### config.mk
export PLATFORM = asap7
export DESIGN_NAME = mvu_pe_acc
export DESIGN_NICKNAME = d
export VERILOG_FILES = /design/src/rtl/mvu_pkg.sv /design/src/rtl/mvu_pe_adder_tree.sv /design/src/rtl/mvu_pe_acc.sv
export SDC_FILE = /design/constraint.sdc
export NUM_CORES = 1
export LEC_CHECK = 0
export ABC_AREA = 1
export BUFFER_PORTS_ARGS = -buffer_cell BUFx4_ASAP7_75t_R
export CAP_MARGIN = 20
export CORE_MARGIN = 1.5
export CORE_UTILIZATION = 30
export CORNER = TC
export CTS_CLUSTER_DIAMETER = 20
export DETAILED_ROUTE_END_ITERATION = 7
export PLACE_DENSITY = 0.52
export SLEW_MARGIN = 30
export SYNTH_ARGS = -nofsm -noshare
export SYNTH_HDL_FRONTEND = slang
export SYNTH_HIERARCHICAL = 1
export SYNTH_MINIMUM_KEEP_SIZE = 0
export SYNTH_SLANG_ARGS = --single-unit
### constraint.sdc
# times in ps, capacitances in fF
create_clock -name aclk -period 620 [get_ports aclk]
set_clock_uncertainty 5 [all_clocks]
set_input_delay 62 -clock aclk [delete_from_list [all_inputs] [get_ports aclk]]
set_output_delay 62 -clock aclk [all_outputs]
set_load 5 [all_outputs]
### src/rtl/mvu_pkg.sv
// rtl/mvu_pkg.sv - shared MVU product signedness encodings and lane extension helper
package mvu_pkg;

   localparam int OP_UNS     = 0;
   localparam int OP_ACT_SGN = 1;
   localparam int OP_WGT_SGN = 2;
   localparam int OP_ALL_SGN = 3;

   localparam int LANE_MAXW  = 64;

   // Any non-zero encoding means the product itself is signed.
   function automatic logic [LANE_MAXW-1:0] ext_lane(
      input logic [LANE_MAXW-1:0] lane,
      input int                   ti,
      input int                   op_sgn
   );
      logic                 sgn;
      logic [LANE_MAXW-1:0] r;
      sgn = (op_sgn != OP_UNS) && lane[6'(ti - 1)];
      r   = '0;
      for (int i = 0; i < LANE_MAXW; i++) begin
         r[6'(i)] = (i < ti) ? lane[6'(i)] : sgn;
      end
      return r;
   endfunction

endpackage

### src/rtl/mvu_pe_adder_tree.sv
// rtl/mvu_pe_adder_tree.sv - combinational reduction of SIMD product lanes to one TDstI sum
module mvu_pe_adder_tree
   import mvu_pkg::*;
#(
   parameter int SIMD   = 2,
   parameter int TI     = 8,
   parameter int TDstI  = 16,
   parameter int OP_SGN = 0
)(
   input  logic [SIMD*TI-1:0] prod_i,
   output logic [TDstI-1:0]   sum_o
);

   logic [LANE_MAXW-1:0] ext;

   always_comb begin
      ext   = '0;
      sum_o = '0;
      for (int k = 0; k < SIMD; k++) begin
         ext   = ext_lane({{(LANE_MAXW-TI){1'b0}}, prod_i[k*TI +: TI]}, TI, OP_SGN);
         sum_o = sum_o + ext[TDstI-1:0];
      end
   end

endmodule

### src/rtl/mvu_pe_acc.sv
// rtl/mvu_pe_acc.sv - PE accumulator: adder tree, SF-beat fold, registered output word
// Optional tree/accumulator register stage enabled by PE_ACC_TREE_PIPE_EN.
module mvu_pe_acc
   import mvu_pkg::*;
#(
   parameter int SIMD   = 2,
   parameter int TI     = 8,
   parameter int TDstI  = 16,
   parameter int SF     = 4,
   parameter int OP_SGN = OP_UNS
)(
   input  logic               aclk,
   input  logic               areset,
   input  logic               in_v,
   output logic               in_rdy,
   input  logic [SIMD*TI-1:0] in_prod,
   output logic               out_v,
   input  logic               out_rdy,
   output logic [TDstI-1:0]   out
);

   localparam int CW = (SF > 1) ? $clog2(SF) : 1;

   logic [CW-1:0]    cnt_q, cnt_d;
   logic [TDstI-1:0] acc_q, acc_d;
   logic [TDstI-1:0] out_q, out_d;
   logic             out_v_q, out_v_d;

   logic [TDstI-1:0] tree_sum;
   logic             in_fire;
   logic             in_last;
   logic             slot_free;

   // Beat presented to the accumulator this cycle.
   logic             acc_v;
   logic             acc_last;
   logic [TDstI-1:0] acc_sum;

   mvu_pe_adder_tree #(
      .SIMD   (SIMD),
      .TI     (TI),
      .TDstI  (TDstI),
      .OP_SGN (OP_SGN)
   ) u_tree (
      .prod_i (in_prod),
      .sum_o  (tree_sum)
   );

   assign slot_free = ~out_v_q | out_rdy;
   assign in_fire   = in_v & in_rdy;
   assign in_last   = (cnt_q == CW'(SF - 1));

   always_comb begin
      cnt_d = cnt_q;
      if (in_fire) begin
         cnt_d = in_last ? '0 : cnt_q + 1'b1;
      end
   end

`ifdef PE_ACC_TREE_PIPE_EN
   logic             stg_v_q, stg_v_d;
   logic             stg_last_q, stg_last_d;
   logic [TDstI-1:0] stg_sum_q, stg_sum_d;
   logic             stg_adv;

   // Only a last beat needs the output slot; partial beats always drain.
   assign stg_adv  = stg_v_q & (~stg_last_q | slot_free);
   assign in_rdy   = ~stg_v_q | stg_adv;
   assign acc_v    = stg_adv;
   assign acc_last = stg_last_q;
   assign acc_sum  = stg_sum_q;

   always_comb begin
      stg_v_d    = stg_v_q;
      stg_last_d = stg_last_q;
      stg_sum_d  = stg_sum_q;
      if (in_fire) begin
         stg_v_d    = 1'b1;
         stg_last_d = in_last;
         stg_sum_d  = tree_sum;
      end else if (stg_adv) begin
         stg_v_d    = 1'b0;
      end
   end

   always_ff @(posedge aclk or posedge areset) begin
      if (areset) begin
         stg_v_q    <= 1'b0;
         stg_last_q <= 1'b0;
         stg_sum_q  <= '0;
      end else begin
         stg_v_q    <= stg_v_d;
         stg_last_q <= stg_last_d;
         stg_sum_q  <= stg_sum_d;
      end
   end
`else
   assign in_rdy   = slot_free;
   assign acc_v    = in_fire;
   assign acc_last = in_last;
   assign acc_sum  = tree_sum;
`endif

   // A final beat dumps into the output register and restarts the fold from zero.
   always_comb begin
      acc_d   = acc_q;
      out_d   = out_q;
      out_v_d = out_v_q;
      if (out_v_q & out_rdy) begin
         out_v_d = 1'b0;
      end
      if (acc_v) begin
         if (acc_last) begin
            out_d   = acc_q + acc_sum;
            out_v_d = 1'b1;
            acc_d   = '0;
         end else begin
            acc_d   = acc_q + acc_sum;
         end
      end
   end

   always_ff @(posedge aclk or posedge areset) begin
      if (areset) begin
         cnt_q   <= '0;
         acc_q   <= '0;
         out_q   <= '0;
         out_v_q <= 1'b0;
      end else begin
         cnt_q   <= cnt_d;
         acc_q   <= acc_d;
         out_q   <= out_d;
         out_v_q <= out_v_d;
      end
   end

   assign out_v = out_v_q;
   assign out   = out_q;

endmodule

==> results of run 1 <==
==> critical path, stage by stage <==
cell and delay [ps]:
BUFx4 23, NAND2x1 17, INVx1 14, FAx1 22, INVx1 19, NAND2x1 23, NOR2x1 14, OAI21x1 20
XOR2x1 41, XOR2x2 39, NOR2x2 19, AOI21x1 26, OAI21x1 21, AOI21x1 17, XOR2x2 32, OAI21x1 12
==> synth_stat cells, drive strengths merged, types with 2 or more instances <==
cell type,n
OR2,2
BUF,15
OAI22,4
AO22,6
AND2,7
XOR2,34
NAND3,5
OAI21,34
AO21,18
INV,75
NOR2,65
AOI21,38
NAND2,63
XNOR2,16
DFFASRHQN,35
OA21,2
FA,2
==> layout make-up <==
type	count	area, µm²	area share (%)
clock buffers	7	0.889	1.47
tie cells	42	1.84	3.04
repair buffers	39	3.95	6.54
flip-flops and latches	35	13.3	22.0
inverters	75	3.43	5.67
well taps	96	2.80	4.64
clock inverters	1	0.0729	0.121
multi-input cells	299	34.1	56.5
==> flip-flops by register name, indices dropped and copies added, names as in the netlist <==
signal,flops
out_v,1
acc_q,16
cnt_q,2
out,16
==> layout by cell type, fill, tap and decap left out <==
cell / n
INVx3: 1
XOR2x1: 3
TIELOx1: 7
DFFASRHQNx1: 35
AOI22x1: 1
AND3x1: 1
AO22x2: 1
BUFx4: 42
INVx2: 10
OA21x2: 2
NAND3x1: 4
TIEHIx1: 35
NAND2x1: 59
NOR2x2: 8
BUFx3: 2
AO22x1: 5
AND2x2: 6
FAx1: 2
BUFx10: 1
BUFx8: 1
XNOR2x1: 1
NAND3x2: 1
AOI21x1: 38
XNOR2x2: 15
AOI211x1: 1
OAI22x1: 4
AND2x4: 1
XOR2x2: 31
INVx1: 65
OAI21x1: 34
AO21x1: 18
NOR2x1: 57
NAND2x2: 4
OR2x2: 2
==> power groups by stage <==
stage,Clock (W),Combinational (W),Sequential [W]
after floorplan,0,0.000383,0.000136
after global placement,0,0.000435,0.000144
after detailed placement,0,0.000436,0.000145
after CTS,0.0000539,0.000438,0.000143
after global routing,0.0000563,0.000458,0.000145
final,0.0000523,0.000435,0.000142
==> final timing paths <==
kind,from,endpoint,slack (ps),cells past startpoint
hold / removal,in_v,acc_q[11]$_DFFE_PP0P_,39,3
setup / recovery,in_prod[0],acc_q[11]$_DFFE_PP0P_,228,16
hold reg to reg,acc_q[1]$_DFFE_PP0P_,acc_q[1]$_DFFE_PP0P_,64,1
max in group asynchronous,areset,acc_q[0]$_DFFE_PP0P_,533,3
min in group asynchronous,areset,out[12]$_DFFE_PP0P_,42,3
setup reg to reg,out_v$_DFF_PP0_,out[1]$_DFFE_PP0P_,282,5
==> metal layers <==
layer,GRT usage (%),vias up,routed length (µm)
M2,10.7,1864,410
M6,0,0,0
M1,-,1396,-
M5,0.770,0,22
M4,1.37,21,44
M7,0,-,0
M3,10.0,77,504
==> cell families after synthesis <==
kind of cell               Yosys count
xor gates and xnor gates            50
AOI/OAI and AO/OA                  104
adders and majority gates            2
buffers and inverters               90
DFF                                 35
and+or+nand+nor                    143
other                                2
==> per-stage QoR <==
stage          hold slack [ps]  cell area [µm²]  instances  power [W]
2_1_floorplan             60.5             54.1        466   0.000519
3_3_place_gp              64.3             59.4        586   0.000579
3_5_place_dp              64.7             59.4        586   0.000581
4_1_cts                   37.7             60.4        594   0.000634
5_1_grt                   36.6             60.4        594   0.000660
6_report                  39.1             60.4        594   0.000630
==> impl_metrics.toml, run 1 <==
[synthesis]
ys.flop_type = "DFFASRHQNx1"
synth_top_cell_by_area = "DFFASRHQNx1"
synthTopCellsByArea = "DFFASRHQNx1 (25%), NAND2x1 (9.9%), NOR2x1 (9.5%), XOR2x2 (9.5%), AOI21x1 (8.5%)"
ys_seq_area_share_pct = 25.4
synth_comb_area_leader = "simple AND/OR/NAND/NOR gates"
async_reset_ff_share_pct = 100
synth-simple-area-share_pct = 26.3
synth_compound_area_share_pct = 22.7
yosysTopAreaCellShare_pct = 25.4
syn_area_um2 = 52.3
synth.distinct_cells = 33
yosys_warnings = 33
synth_xor_area_share_pct = 15.4
yosys.area_share.adder_pct = 0.780
synth_area_per_cell_um2 = 0.123
synth-seq-cells = 35
syn_inst = 426

[timing]
final_max_slew_viol_count = 0
fin_crit_ps = 392
finalHoldViolCount = 0
fin_tns_setup_ps = 0
finalCritPeriodShare_pct = 63.3
rsz0062_at_grt = "no"
slew_headroom_pct = 38.1
fmax_mhz = 2550
fin_ws_ps = 228
tightest_slew_ps = 198
finalSetupViolCount = 0

[placement]
port-buffer-count = 37
dpl.hpwl_um = 823
place_congestion = 0.518
place_ws_ps = 161

[grt]
grt_usage_pct = 4.76
grt_pass1_vias = 3364
grt_max_degree = 36
grt_overflow_total = 0
grt_pass1_wl_mm = 1.63

[clock_tree]
hold_buffers = 0
cts_buffers = 5
htreeDepth = 2
cts_tree = "built"
cts_setup_buffers = 0
clk_pin_slew_ps = 23
cts_root_buffer = "BUFx4"
cts_buffer_depth = 2
clk_latency_ps = 56
cts_sinks = 35
cts_resized = 0

[power]
p_seq_share_pct = 22.6
pwr-share-clk_pct = 8.3
p_sw_share_pct = 49.4
p_comb_share_pct = 69.1
peakVddDrop_uv = 2320
p_sw_w = 0.000311
powerDensity_mw_per_mm2 = 10400
power.leakage_nw = 39.1
p_int_w = 0.000318

[floorplan]
die-area_um2 = 263
initial_core_util_pct = 30.6
rows = 48
num_io_pins = 38
die-height_um = 16.2
die_w_um = 16.2
coreArea_um2 = 171

[route]
viasPerCell = 5.65
drc = 0
firstDrtPassIters = 2
initialDrtViolationCount = 73
wl_per_cell_um = 1.65
routed_wl_um = 981
via_count = 3358
ant_nets = 0

[cells_and_area]
postLayoutCoreUtil_pct = 35.4
finalNetCount = 519
diodes = 0
syn_to_final_growth_pct = 15.4
fillCellCount = 846
drive_above_1_share_pct = 25.7

[setup_path]
path_class = "in -> reg"
critPathCaptureType = "flip-flop"
cp.arrival_ps = 425
worst_setup_path_start_kind = "input pin"
cp_max_fo = 5
worstPathRequired_ps = 652

[outcome]
status = "complete, no violations"

[job]
maxCapViolCount = 0

[worst_hold_path]
min_path_type = "in -> reg"
Power figures use the tool's default switching activity.
==> run 2: changes to the inputs <==
--- a/config.mk
+++ b/config.mk
@@ -13,7 +13,7 @@
 export CORNER = TC
 export CTS_CLUSTER_DIAMETER = 20
 export DETAILED_ROUTE_END_ITERATION = 7
-export PLACE_DENSITY = 0.52
+export PLACE_DENSITY = 0.54
 export SLEW_MARGIN = 30
 export SYNTH_ARGS = -nofsm -noshare
 export SYNTH_HDL_FRONTEND = slang
==> constraint.sdc (replaced) <==
# times in ps, capacitances in fF
create_clock -name aclk -period 340 [get_ports aclk]
set_clock_uncertainty 5 [all_clocks]
set_input_delay 34 -clock aclk [delete_from_list [all_inputs] [get_ports aclk]]
set_output_delay 34 -clock aclk [all_outputs]
set_load 5 [all_outputs]
==> impl_metrics.toml, run 2 (synthesis gave the netlist of run 1 again) <==
[clock_tree]
cts_tree = "built"
cts_buffers = 5
cts_sinks = 35
clk_latency_ps = 56
htreeDepth = 2
cts_root_buffer = "BUFx4"
cts_buffer_depth = 2
clk_pin_slew_ps = 23

[timing]
finalCritPeriodShare_pct = 96.3
fin_crit_ps = 327
slew_headroom_pct = 63.0
fin_ws_ps = 12.6
fin_tns_setup_ps = 0
final_max_slew_viol_count = 0
tightest_slew_ps = 118
hold_ws_ps = 12.1
rsz0062_at_grt = "yes"
finalHoldViolCount = 0
finalSetupViolCount = 0
fmax_mhz = 3050

[cells_and_area]
diodes = 0
drive_above_1_share_pct = 33.6
layout_common_cells = "INVx1 (63), NAND2x1 (57), NOR2x1 (55)"
finalNetCount = 569
syn_to_final_growth_pct = 24.8
layout_commonest_cell = "INVx1"

[setup_path]
r2r-start = "acc_q[0]$_DFFE_PP0P_"
r2r_cells = 11
path_class = "in -> reg"
critPathCaptureType = "flip-flop"
cpPeakStageDelay_ps = 45
worst_setup_path_start_kind = "input pin"
slowest_stage = "XOR2x2"
path_cells = "BUFx12f > NAND2x2 > INVx2 > FAx1 > INVx1 > NAND2x1 > NOR2x1 > OAI21x1 > XOR2x1 > XOR2x2 > NOR2x2 > AOI21x1 > OAI21x1 > AOI21x1 > XOR2x2 > OAI21x1"
cp_max_fo = 3
cp.arrival_ps = 359
rr_endpoint = "acc_q[10]$_DFFE_PP0P_"
rrSetupSlack_ps = 34
cpMostUsedCell = "OAI21x1"
worstPathRequired_ps = 371

[power]
powerDensity_mw_per_mm2 = 18900
peakVddDrop_uv = 4110
power.leakage_nw = 45.8
power.total_w = 0.00123

[floorplan]
initial_core_util_pct = 30.6
coreArea_um2 = 171
rows = 48
die-area_um2 = 263
num_io_pins = 38
die-height_um = 16.2
die_w_um = 16.2

[worst_hold_path]
worstHoldStart = "in_v"
min_path_type = "in -> reg"
whs_endpoint = "acc_q[9]$_DFFE_PP0P_"
hold_depth = 3

[job]
maxCapViolCount = 0

[route]
initialDrtViolationCount = 46
via_count = 3646
routed_wl_um = 998
drc = 0
wl_per_cell_um = 1.55
ant_nets = 0
firstDrtPassIters = 2
viasPerCell = 5.67

[placement]
dpl.hpwl_um = 850
port-buffer-count = 37
place_ws_ps = -69.8
place_congestion = 0.552

[grt]
grt_pass1_wl_mm = 1.67
grt_pass1_vias = 3612
grt_usage_pct = 4.83
grt_max_degree = 36
grt_overflow_total = 0

[outcome]
status = "complete, no violations"
==> run 2: cell count changes in the layout (fill, tap and decap cells not counted), sizes merged <==
cell / delta
INV: -1
BUF: +50
==> run 2: what timing repair did <==
| item | CTS | global route |
|---|---|---|
| resized for setup | 1 | 7 |
| endpoints found under the hold margin | 0 | 0 |
| hold buffers | 0 | 0 |
| setup buffers | 0 | 1 |
| setup endpoints to repair | 3 | 18 |
| pin swaps | 11 | 10 |
| gates cloned | 0 | 0 |
==> run 2: per-stage QoR <==
step	cell area (µm²)	cells	util, %
floorplan	54.3	466	-
global placement	64.0	635	37.5
detailed placement	64.0	635	37.5
CTS	64.9	642	38.0
global route	65.3	643	38.2
finish	65.3	643	38.2
==> run 2: where the power goes <==
| group | leakage [nW] | internal, W | switching (W) | total (W) |
|---|---|---|---|---|
| Combinational | 38.7 | 0.000393 | 0.000488 | 0.000881 |
| Sequential | 6.03 | 0.000203 | 0.0000533 | 0.000256 |
| Clock | 1.14 | 0.0000488 | 0.0000445 | 0.0000933 |
==> run 2: area by class of cell <==
class                      instances  area, µm²
clock buffer                       7      0.889
fill                             844        105
inverter                          75       3.46
multi-input combinational        299       34.4
sequential                        35       13.3
tap                               96       2.80
tie                               42       1.84
timing repair buffer              89       8.59
==> run 2: worst max path at each step <==
stage,startpoint,end,cells past startpoint
2_1_floorplan,in_prod[0],acc_q[11]$_DFFE_PP0P_,15
3_3_place_gp,in_prod[0],acc_q[11]$_DFFE_PP0P_,16
3_5_place_dp,in_prod[0],out[11]$_DFFE_PP0P_,16
4_1_cts,in_prod[0],acc_q[11]$_DFFE_PP0P_,16
5_1_grt,in_prod[0],out[11]$_DFFE_PP0P_,16
6_report,in_prod[0],acc_q[11]$_DFFE_PP0P_,16
==> run 2: per-layer routing <==
metal	GRT usage (%)	wire (µm)	vias to the layer above
M2	10.9	415	2013
M6	0	0	0
M5	0.754	25	0
M7	0	0	-
M3	10.1	505	105
M1	-	-	1497
M4	1.44	52	31
==> run 2: critical path: cells and delay by family <==
family	cells	cell delay, ps
compound gates	5	96
xor+xnor	3	98
fa+ha+maj	1	21
buf+inv	3	40
simple gates	4	65
==> run 3: changes to the inputs <==
--- a/config.mk
+++ b/config.mk
@@ -11,6 +11,7 @@
 export CORE_MARGIN = 1.5
 export CORE_UTILIZATION = 30
 export CORNER = TC
+export CTS_BUF_LIST = BUFx4_ASAP7_75t_R
 export CTS_CLUSTER_DIAMETER = 20
 export DETAILED_ROUTE_END_ITERATION = 7
 export PLACE_DENSITY = 0.54
==> impl_metrics.toml, run 3 (synthesis gave the netlist of run 1 again) <==
[route]
initialDrtViolationCount = 59
wl_per_cell_um = 1.56
routed_wl_mm = 1.00
viasPerCell = 5.68
via_count = 3653
firstDrtPassIters = 2
drc = 0
ant_nets = 0

[floorplan]
die-height_um = 16.2
die-area_um2 = 263
rows = 48
num_io_pins = 38
die_w_um = 16.2
coreArea_um2 = 171
initial_core_util_pct = 30.6

[setup_path]
slowest_stage = "XOR2x2"
r2r_cells = 11
worstPathRequired_ps = 371
worst_setup_path_start_kind = "input pin"
rrSetupSlack_ps = 33
cpPeakStageDelay_ps = 45
cp.arrival_ps = 359
cp_max_fo = 3
path_cells = "BUFx12f > NAND2x2 > INVx2 > FAx1 > INVx1 > NAND2x1 > NOR2x1 > OAI21x1 > XOR2x1 > XOR2x2 > NOR2x2 > AOI21x1 > OAI21x1 > AOI21x1 > XOR2x2 > OAI21x1"
r2r-start = "acc_q[0]$_DFFE_PP0P_"
rr_endpoint = "acc_q[10]$_DFFE_PP0P_"
path_class = "in -> reg"
cpMostUsedCell = "OAI21x1"
critPathCaptureType = "flip-flop"

[timing]
tightest_slew_ps = 119
finalHoldViolCount = 0
fin_ws_ps = 12.4
final_max_slew_viol_count = 0
fin_crit_ps = 328
rsz0062_at_grt = "yes"
finalCritPeriodShare_pct = 96.3
finalSetupViolCount = 0
fmax_mhz = 3050
slew_headroom_pct = 62.7

[grt]
grt_usage_pct = 4.83
grt_pass1_wl_mm = 1.68
grt_max_degree = 36
grt_overflow_total = 0
grt_pass1_vias = 3617

[power]
p_sw_w = 0.000587
power.leakage_nw = 45.4
p_comb_share_pct = 72.8
p_int_w = 0.000624
powerDensity_mw_per_mm2 = 18600
p_sw_share_pct = 48.5
power.total_w = 0.00121
peakVddDrop_uv = 3550
pwr-share-clk_pct = 6.0
p_seq_share_pct = 21.2

[cells_and_area]
syn_to_final_growth_pct = 24.3
fillCellCount = 848
finalNetCount = 569
diodes = 0
drive_above_1_share_pct = 33.6
layout_common_cells = "INVx1 (63), NAND2x1 (57), NOR2x1 (55)"
layout_commonest_cell = "INVx1"

[clock_tree]
cts_buffers = 5
cts_root_buffer = "BUFx4"
cts_tree = "built"
htreeDepth = 2
clk_pin_slew_ps = 25
clk_latency_ps = 57
cts_buffer_depth = 2
hold_buffers = 0
cts_sinks = 35

[worst_hold_path]
whs_endpoint = "acc_q[15]$_DFFE_PP0P_"
worstHoldStart = "in_v"
hold_depth = 3
min_path_type = "in -> reg"

[job]
maxCapViolCount = 0

[placement]
place_ws_ps = -69.8
port-buffer-count = 37
place_congestion = 0.552
dpl.hpwl_um = 850

[outcome]
status = "complete, no violations"
==> run 3: cell types whose count changed in the layout (fill, tap and decap cells not counted) <==
cell and delta:
BUFx10 -1, INVx2 +2, BUFx8 -1
==> run 3: how the worst max path moves through the flow <==
stage	start	to	slack, ps	depth (start not counted)
final	in_prod[0]	acc_q[11]$_DFFE_PP0P_	12	16
after global placement	in_prod[0]	acc_q[11]$_DFFE_PP0P_	-67	16
after global routing	in_prod[0]	out[11]$_DFFE_PP0P_	-4	16
after CTS	in_prod[0]	acc_q[11]$_DFFE_PP0P_	1	16
after floorplan	in_prod[0]	acc_q[11]$_DFFE_PP0P_	-36	15
after detailed placement	in_prod[0]	out[11]$_DFFE_PP0P_	-70	16
==> run 3: area by class of cell <==
type	count	area, µm²	share of cell area [%]
Multi-Input combinational cell	299	34.4	53.0
Tap cell	96	2.80	4.31
Inverter	75	3.46	5.32
Sequential cell	35	13.3	20.4
Timing Repair Buffer	89	8.59	13.2
Clock inverter	2	0.117	0.179
Clock buffer	5	0.510	0.785
Tie cell	42	1.84	2.83
==> run 3: metrics by stage <==
step                      area (µm²)  util, %  TNS (ps)  hold slack [ps]  cells
final                           65.0     38.1         0             11.2    643
after global routing            65.0     38.1     -7.99             10.4    643
after CTS                       64.6     37.8         0             10.1    642
after detailed placement        64.0     37.5     -1366             65.0    635
after global placement          64.0     37.5     -1317             64.5    635
after floorplan                 54.3        -      -418             60.5    466
==> run 3: layer usage <==
metal / track usage (%) / routed length (µm) / vias to the layer above
M2: 11.0 / 422 / 2029
M3: 10.1 / 510 / 98
M5: 0.754 / 24 / 0
M7: 0 / 0 / -
M6: 0 / 0 / 0
M1: - / - / 1497
M4: 1.44 / 47 / 29
==> run 3: power groups by stage <==
stage	registers, W	clock network [W]	logic, W
floorplan	0.000249	0	0.000702
global placement	0.000259	0	0.000876
detailed placement	0.000261	0	0.000878
CTS	0.000257	0.0000737	0.000881
global route	0.000261	0.0000784	0.000929
finish	0.000257	0.0000730	0.000881
==> run 3: what timing repair did <==
item / in CTS / in global routing
gates resized for setup: 1 / 7
pin swaps: 11 / 10
setup buffers: 0 / 1
endpoints found under the hold margin: 0 / 0
endpoints found under the setup margin: 3 / 18
==> run 3: critical path: cells and delay by family <==
kind,cells,cell delay (ps)
XOR/XNOR,3,98
AO/OA/AOI/OAI,5,97
AND/OR/NAND/NOR,4,65
buffers and inverters,3,40
adder cells (fa/ha/maj),1,21
